===== src/rtl/cpu_pkg.sv =====
// Shared CPU definitions: opcode constants, fetch FSM states and ROM size.
package cpu_pkg;

    localparam int ROM_DEPTH = 128;

    // Two-byte instructions: loads/stores with an immediate or direct operand
    localparam logic [7:0] LDA_IMM = 8'h86;
    localparam logic [7:0] LDA_DIR = 8'h87;
    localparam logic [7:0] LDB_IMM = 8'h88;
    localparam logic [7:0] LDB_DIR = 8'h89;
    localparam logic [7:0] STA_DIR = 8'h96;
    localparam logic [7:0] STB_DIR = 8'h97;

    // Two-byte branches occupy BRA..BCC contiguously
    localparam logic [7:0] BRA = 8'h20;
    localparam logic [7:0] BCC = 8'h28;

    // One-byte register ops occupy ADD_AB..ADDAB_LDB contiguously
    localparam logic [7:0] ADD_AB    = 8'h42;
    localparam logic [7:0] ADDAB_LDB = 8'h4D;

    typedef enum logic [2:0] {
        ST_FETCH,
        ST_OPCODE,
        ST_OPERAND,
        ST_HOLD,
        ST_HALT
    } fetch_state_t;

endpackage


===== src/rtl/instr_fetch_if.sv =====
// Fetch unit bus: ROM read port, instruction bundle handshake, branch redirect.
interface instr_fetch_if #(
    parameter int ADDR_W = 8,
    parameter int DATA_W = 8
);
    logic [ADDR_W-1:0] rom_address;
    logic [DATA_W-1:0] rom_data;
    logic              instr_valid;
    logic              instr_ready;
    logic [DATA_W-1:0] instr_opcode;
    logic [DATA_W-1:0] instr_operand;
    logic              instr_has_arg;
    logic [ADDR_W-1:0] instr_pc;
    logic              redirect;
    logic [ADDR_W-1:0] redirect_addr;
    logic              fault;

    // Fetch unit side
    modport master (
        output rom_address, instr_valid, instr_opcode, instr_operand,
               instr_has_arg, instr_pc, fault,
        input  rom_data, instr_ready, redirect, redirect_addr
    );

    // ROM / execute side
    modport slave (
        input  rom_address, instr_valid, instr_opcode, instr_operand,
               instr_has_arg, instr_pc, fault,
        output rom_data, instr_ready, redirect, redirect_addr
    );
endinterface


===== src/rtl/opcode_class.sv =====
// Opcode classifier: legality and instruction length; shared with the decoder.
module opcode_class
    import cpu_pkg::*;
(
    input  logic [7:0] opcode,
    output logic       legal,
    output logic       has_arg
);
    logic two_byte;
    logic one_byte;

    // Table lookup of the opcode map
    always_comb begin
        two_byte = opcode inside {[LDA_IMM:LDB_DIR], STA_DIR, STB_DIR, [BRA:BCC]};
        one_byte = opcode inside {[ADD_AB:ADDAB_LDB]};
        legal    = two_byte | one_byte;
        has_arg  = two_byte;
    end
endmodule


===== src/rtl/instr_fetch.sv =====
// Instruction fetch unit: reads the 1-cycle-latency program ROM, assembles
// 1/2-byte instructions and offers them over valid/ready.
//
//   state      | meaning
//   -----------+-----------------------------------------------------
//   ST_FETCH   | ROM address = pc; range-check pc
//   ST_OPCODE  | opcode byte on rom_data; classify, request operand
//   ST_OPERAND | operand byte on rom_data; pc advances by 2
//   ST_HOLD    | bundle valid, waiting for instr_ready
//   ST_HALT    | fault latched; only reset leaves this state
module instr_fetch #(
    parameter int ADDR_W    = 8,
    parameter int DATA_W    = 8,
    parameter int ROM_DEPTH = cpu_pkg::ROM_DEPTH
) (
    input  logic          clk,
    input  logic          reset,
    instr_fetch_if.master bus
);
    import cpu_pkg::*;

    // Range compares use one extra bit so pc+1 cannot wrap past the check
    localparam logic [ADDR_W:0] LAST_ADDR = (ADDR_W+1)'(ROM_DEPTH - 1);

    fetch_state_t      state;
    logic [ADDR_W-1:0] pc;
    logic              valid_q;
    logic [DATA_W-1:0] opcode_q;
    logic [DATA_W-1:0] operand_q;
    logic              has_arg_q;
    logic [ADDR_W-1:0] instr_pc_q;
    logic              fault_q;

    logic op_legal;
    logic op_has_arg;
    logic pc_oob;
    logic next_oob;

    opcode_class u_opcode_class (
        .opcode  (bus.rom_data),
        .legal   (op_legal),
        .has_arg (op_has_arg)
    );

    assign pc_oob   = {1'b0, pc} > LAST_ADDR;
    assign next_oob = ({1'b0, pc} + (ADDR_W+1)'(1)) > LAST_ADDR;

    // ROM address: operand prefetch only when the operand byte is in range
    always_comb begin
        bus.rom_address = pc;
        if (state == ST_OPCODE && op_legal && op_has_arg && !next_oob)
            bus.rom_address = pc + ADDR_W'(1);
    end

    // Fetch FSM with registered bundle outputs; redirect beats all but reset
    always_ff @(posedge clk) begin
        if (reset) begin
            state      <= ST_FETCH;
            pc         <= '0;
            valid_q    <= 1'b0;
            opcode_q   <= '0;
            operand_q  <= '0;
            has_arg_q  <= 1'b0;
            instr_pc_q <= '0;
            fault_q    <= 1'b0;
        end else if (state != ST_HALT && bus.redirect) begin
            pc      <= bus.redirect_addr;
            state   <= ST_FETCH;
            valid_q <= 1'b0;
        end else begin
            unique case (state)
                ST_FETCH: begin
                    if (pc_oob) begin
                        state   <= ST_HALT;
                        fault_q <= 1'b1;
                    end else begin
                        state <= ST_OPCODE;
                    end
                end
                ST_OPCODE: begin
                    opcode_q   <= bus.rom_data;
                    instr_pc_q <= pc;
                    has_arg_q  <= op_has_arg;
                    if (!op_legal || (op_has_arg && next_oob)) begin
                        state   <= ST_HALT;
                        fault_q <= 1'b1;
                    end else if (op_has_arg) begin
                        state <= ST_OPERAND;
                    end else begin
                        operand_q <= '0;
                        pc        <= pc + ADDR_W'(1);
                        valid_q   <= 1'b1;
                        state     <= ST_HOLD;
                    end
                end
                ST_OPERAND: begin
                    operand_q <= bus.rom_data;
                    pc        <= pc + ADDR_W'(2);
                    valid_q   <= 1'b1;
                    state     <= ST_HOLD;
                end
                ST_HOLD: begin
                    if (bus.instr_ready) begin
                        valid_q <= 1'b0;
                        state   <= ST_FETCH;
                    end
                end
                ST_HALT: begin
                    state <= ST_HALT;
                end
                default: begin
                    state   <= ST_HALT;
                    fault_q <= 1'b1;
                end
            endcase
        end
    end

    assign bus.instr_valid   = valid_q;
    assign bus.instr_opcode  = opcode_q;
    assign bus.instr_operand = operand_q;
    assign bus.instr_has_arg = has_arg_q;
    assign bus.instr_pc      = instr_pc_q;
    assign bus.fault         = fault_q;
endmodule


===== src/flat_wrapper.sv =====
// flat-port wrapper written by rule: the top's interface ports become plain ports
module instr_fetch_flat import cpu_pkg::*;
#(
    parameter int ADDR_W    = 8,
    parameter int DATA_W    = 8,
    parameter int ROM_DEPTH = cpu_pkg::ROM_DEPTH
)
  (clk, reset, bus_rom_address, bus_instr_valid, bus_instr_opcode, bus_instr_operand, bus_instr_has_arg, bus_instr_pc, bus_fault, bus_rom_data, bus_instr_ready, bus_redirect, bus_redirect_addr);
  instr_fetch_if #(.ADDR_W(ADDR_W), .DATA_W(DATA_W)) bus_i ();
  input  logic clk;
  input  logic reset;
  output wire logic [$bits(bus_i.rom_address)-1:0] bus_rom_address;
  output wire logic [$bits(bus_i.instr_valid)-1:0] bus_instr_valid;
  output wire logic [$bits(bus_i.instr_opcode)-1:0] bus_instr_opcode;
  output wire logic [$bits(bus_i.instr_operand)-1:0] bus_instr_operand;
  output wire logic [$bits(bus_i.instr_has_arg)-1:0] bus_instr_has_arg;
  output wire logic [$bits(bus_i.instr_pc)-1:0] bus_instr_pc;
  output wire logic [$bits(bus_i.fault)-1:0] bus_fault;
  input wire logic [$bits(bus_i.rom_data)-1:0] bus_rom_data;
  input wire logic [$bits(bus_i.instr_ready)-1:0] bus_instr_ready;
  input wire logic [$bits(bus_i.redirect)-1:0] bus_redirect;
  input wire logic [$bits(bus_i.redirect_addr)-1:0] bus_redirect_addr;
  assign bus_rom_address = bus_i.rom_address;
  assign bus_instr_valid = bus_i.instr_valid;
  assign bus_instr_opcode = bus_i.instr_opcode;
  assign bus_instr_operand = bus_i.instr_operand;
  assign bus_instr_has_arg = bus_i.instr_has_arg;
  assign bus_instr_pc = bus_i.instr_pc;
  assign bus_fault = bus_i.fault;
  assign bus_i.rom_data = bus_rom_data;
  assign bus_i.instr_ready = bus_instr_ready;
  assign bus_i.redirect = bus_redirect;
  assign bus_i.redirect_addr = bus_redirect_addr;
  instr_fetch #(.ADDR_W(ADDR_W), .DATA_W(DATA_W), .ROM_DEPTH(ROM_DEPTH)) u_core (.clk(clk), .reset(reset), .bus(bus_i));
endmodule

===== config.mk =====
export PLATFORM = asap7
export DESIGN_NAME = instr_fetch_flat
export DESIGN_NICKNAME = d
export VERILOG_FILES = /design/src/rtl/cpu_pkg.sv /design/src/rtl/instr_fetch_if.sv /design/src/rtl/opcode_class.sv /design/src/rtl/instr_fetch.sv /design/src/flat_wrapper.sv
export SDC_FILE = /design/constraint.sdc
export NUM_CORES = 1
export LEC_CHECK = 0
export ABC_AREA = 1
export BUFFER_PORTS_ARGS = -buffer_cell BUFx2_ASAP7_75t_R
export CAP_MARGIN = 20
export CORE_MARGIN = 2
export CORE_UTILIZATION = 55
export CORNER = TC
export DETAILED_ROUTE_END_ITERATION = 6
export PLACE_DENSITY_LB_ADDON = 0.12
export SKIP_CTS_REPAIR_TIMING = 1
export SLEW_MARGIN = 10
export SYNTH_ARGS = -nofsm -noshare
export SYNTH_HDL_FRONTEND = slang
export SYNTH_HIERARCHICAL = 1
export SYNTH_MINIMUM_KEEP_SIZE = 0
export SYNTH_SLANG_ARGS = --single-unit

===== constraint.sdc =====
# times in ps, capacitances in fF
create_clock -name clk -period 790 [get_ports clk]
set_input_delay 197.5 -clock clk [delete_from_list [all_inputs] [get_ports clk]]
set_output_delay 197.5 -clock clk [all_outputs]
set_load 10 [all_outputs]

==> results.yml <==
sta:
  rsz0062_at_grt: "false"
  drv_slew: 0
  tightest_slew_ps: 146
  tns_ps: 0
  max_freq_mhz: 1430
  min_period_ps: 697
  setup_viol: 0
  hold_ws_ps: 52.2
  finalHoldViolations: 0
  timing.final.ws_setup_ps: 92.6
  slew-limit-headroom: 0.545
  fin_crit_sh: 0.883
  finClkSkew_ps: 4.65
worst_hold_path:
  hold_path_depth: 1
  hp-class: "reg -> reg"
  hold_start: "u_core/bus.instr_valid$_SDFFE_PP0P_"
  min_to: "u_core/bus.instr_valid$_SDFFE_PP0P_"
clock_tree:
  cts_buffers: 5
  ctsRootBufferMaster: "BUFx2"
  insertion_delay_ps: 53
  clkSlewWorstSetupHoldPaths_ps: 36
  cts_buffer_depth: 2
  cts.sinks: 38
  cts_tree: "done"
  htree_num_levels: 2
critical_path:
  critPathLaunchType: "input port"
  rrSetupSlack_ps: 427
  crit_fanout: 7
  rr_worst_depth: 7
  crit_type: "in -> out"
  regToRegEndpoint: "u_core/pc[3]$_SDFFE_PP0P_"
  end_kind: "output pin"
  timing.rr.start: "u_core/state[2]$_SDFFE_PP0P_"
  critPathArrivalTime_ps: 500
  cp.required_ps: 593
synthesis:
  syn-num-nets: 344
  yosys-top-cells-area: "DFFHQNx1, AOI21x1, NAND2x1, INVx1, OA211x2"
  syn_inst: 324
  synth-seq-area-share: 0.295
  synthFlopType: "DFFHQNx1"
  yosysMostFrequentCell: "INVx1"
  postSynthAreaPerCell_um2: 0.116
  synth.distinct_cells: 25
  synthesis.area_um2: 37.6
  ys_warn_count: 34
  ys_ff_latch: 38
  synth_top_area_frac: 0.295
  synth_top_cell_by_area: "DFFHQNx1"
  async_flop_share: 0
  synth_common_cells: "INVx1, NAND2x1, DFFHQNx1"
floorplan:
  core_um2: 66.5
  rows: 30
  start_util: 0.565
  io_pins: 55
  die_h_um: 12.3
  die_x_um: 12.3
  dieArea_um2: 150
detailed_routing:
  vias: 2655
  drc: 0
  wire_per_inst_um: 1.82
  ant_nets: 0
  drt-pass1-iter-count: 2
  drtIter0Drc: 57
  drt-total-wl_um: 772
  via_per_inst: 6.25
grt:
  track_usage: 0.0633
  grt_max_degree: 35
  grt_pass1_wl_um: 1250
  use_m4: 0.0286
  grt_pass1_vias: 2503
  busiest_layer: "M2"
  grt_remaining_overflow: 0
  gr-usage-m2: 0.142
  grt_use_m3: 0.119
power_and_ir_drop:
  seqPwrFrac: 0.488
  intPower_uw: 83.1
  powerDensity_nw_per_um2: 3160
  power.total_uw: 133
  power_frac_comb: 0.298
  p_sw_frac: 0.374
  ir_worst_vdd_uv: 847
  clkPwrFrac: 0.214
  p_sw_uw: 49.7
  leakagePower_nw: 36.5
place:
  hpwlAfterDp_um: 611
  place_ws_ps: 93.8
  place.gp.congestion: 0.567
  port_buffers: 54
final_layout:
  fill_cells: 404
  diodes: 0
  drive_above_1_share: 0.337
  finalNetCount: 385
  area_growth_pct: 11.7
outcome:
  outcome: "complete, no violations"
run:
  cap_violations: 0
==> power by group through the flow <==
| stage | clock network [mW] | registers (mW) | logic (mW) |
|---|---|---|---|
| global placement | 0 | 0.0673 | 0.0396 |
| floorplan | 0 | 0.0655 | 0.0357 |
| finish | 0.0284 | 0.0648 | 0.0395 |
| detailed placement | 0 | 0.0673 | 0.0397 |
| CTS | 0.0286 | 0.0648 | 0.0398 |
| global route | 0.0303 | 0.0650 | 0.0412 |
==> cell families after synthesis <==
logic type,after synthesis,share of synthesized area
XOR/XNOR,5,0.0213
flip-flops,38,0.295
AO/OA/AOI/OAI,91,0.272
AND/OR/NAND/NOR,108,0.287
buffers and inverters,82,0.125
==> through the flow <==
step / std cells / cell area (um^2) / utilization
final: 425 / 42.0 / 0.631
after global routing: 425 / 42.0 / 0.631
after CTS: 425 / 42.0 / 0.631
after detailed placement: 418 / 41.4 / 0.623
after global placement: 418 / 41.4 / 0.623
after floorplan: 324 / 37.6 / -
==> metal layers <==
metal	wire, um	up-vias
M7	0	-
M6	0	0
M5	30	0
M4	71	28
M3	353	117
M2	316	1409
M1	-	1101
==> layout by cell type (no fill, tap or decap), drive strengths merged <==
master and instances:
INV 63, BUF 60, NAND2 46, DFFHQN 38, AOI21 34, NOR2 28, OAI21 17, OA211 17
AO21 14, OR3 12, AND2 11, OA21 8, NAND3 6, XOR2 5, NOR3 2, AND3 2
AO31 1, OR2 1
==> registers in the layout, summed over array words and instances, names as in the netlist <==
register / count
u_core/bus.instr_operand: 8
u_core/bus.instr_opcode: 8
u_core/bus.instr_valid: 1
u_core/bus.instr_pc: 8
u_core/state: 3
u_core/pc: 8
u_core/bus.fault: 1
u_core/bus.instr_has_arg: 1
==> critical path: stages <==
cell,delay (ps)
BUFx2,26
AND2x2,25
OAI21x1,11
NAND2x1,20
NOR2x1,32
INVx1,36
NOR2x2,24
NAND2x2,30
NOR2x2,19
AND2x2,27
NOR2x2,10
BUFx2,38
==> layout make-up <==
type                            count  area, um^2  share of cell area
Sequential cell                    38        11.1               0.264
Inverter                           62        2.84              0.0678
Multi-Input combinational cell    204        21.8               0.519
Tap cell                           60        1.75              0.0417
Clock buffer                        6       0.481              0.0115
Timing Repair Buffer               54        3.94              0.0938
Clock inverter                      1      0.0729             0.00174
==> worst max-delay path by stage <==
stage | start | endpoint | slack [ps] | cells past startpoint
floorplan | bus_rom_data[3] | bus_rom_address[1] | 160 | 10
global placement | bus_rom_data[3] | bus_rom_address[2] | 99 | 13
detailed placement | bus_rom_data[3] | bus_rom_address[2] | 94 | 12
CTS | bus_rom_data[3] | bus_rom_address[2] | 94 | 12
global route | bus_rom_data[3] | bus_rom_address[2] | 81 | 13
finish | bus_rom_data[3] | bus_rom_address[2] | 93 | 12
No activity file was read; power rests on OpenSTA's default activity.
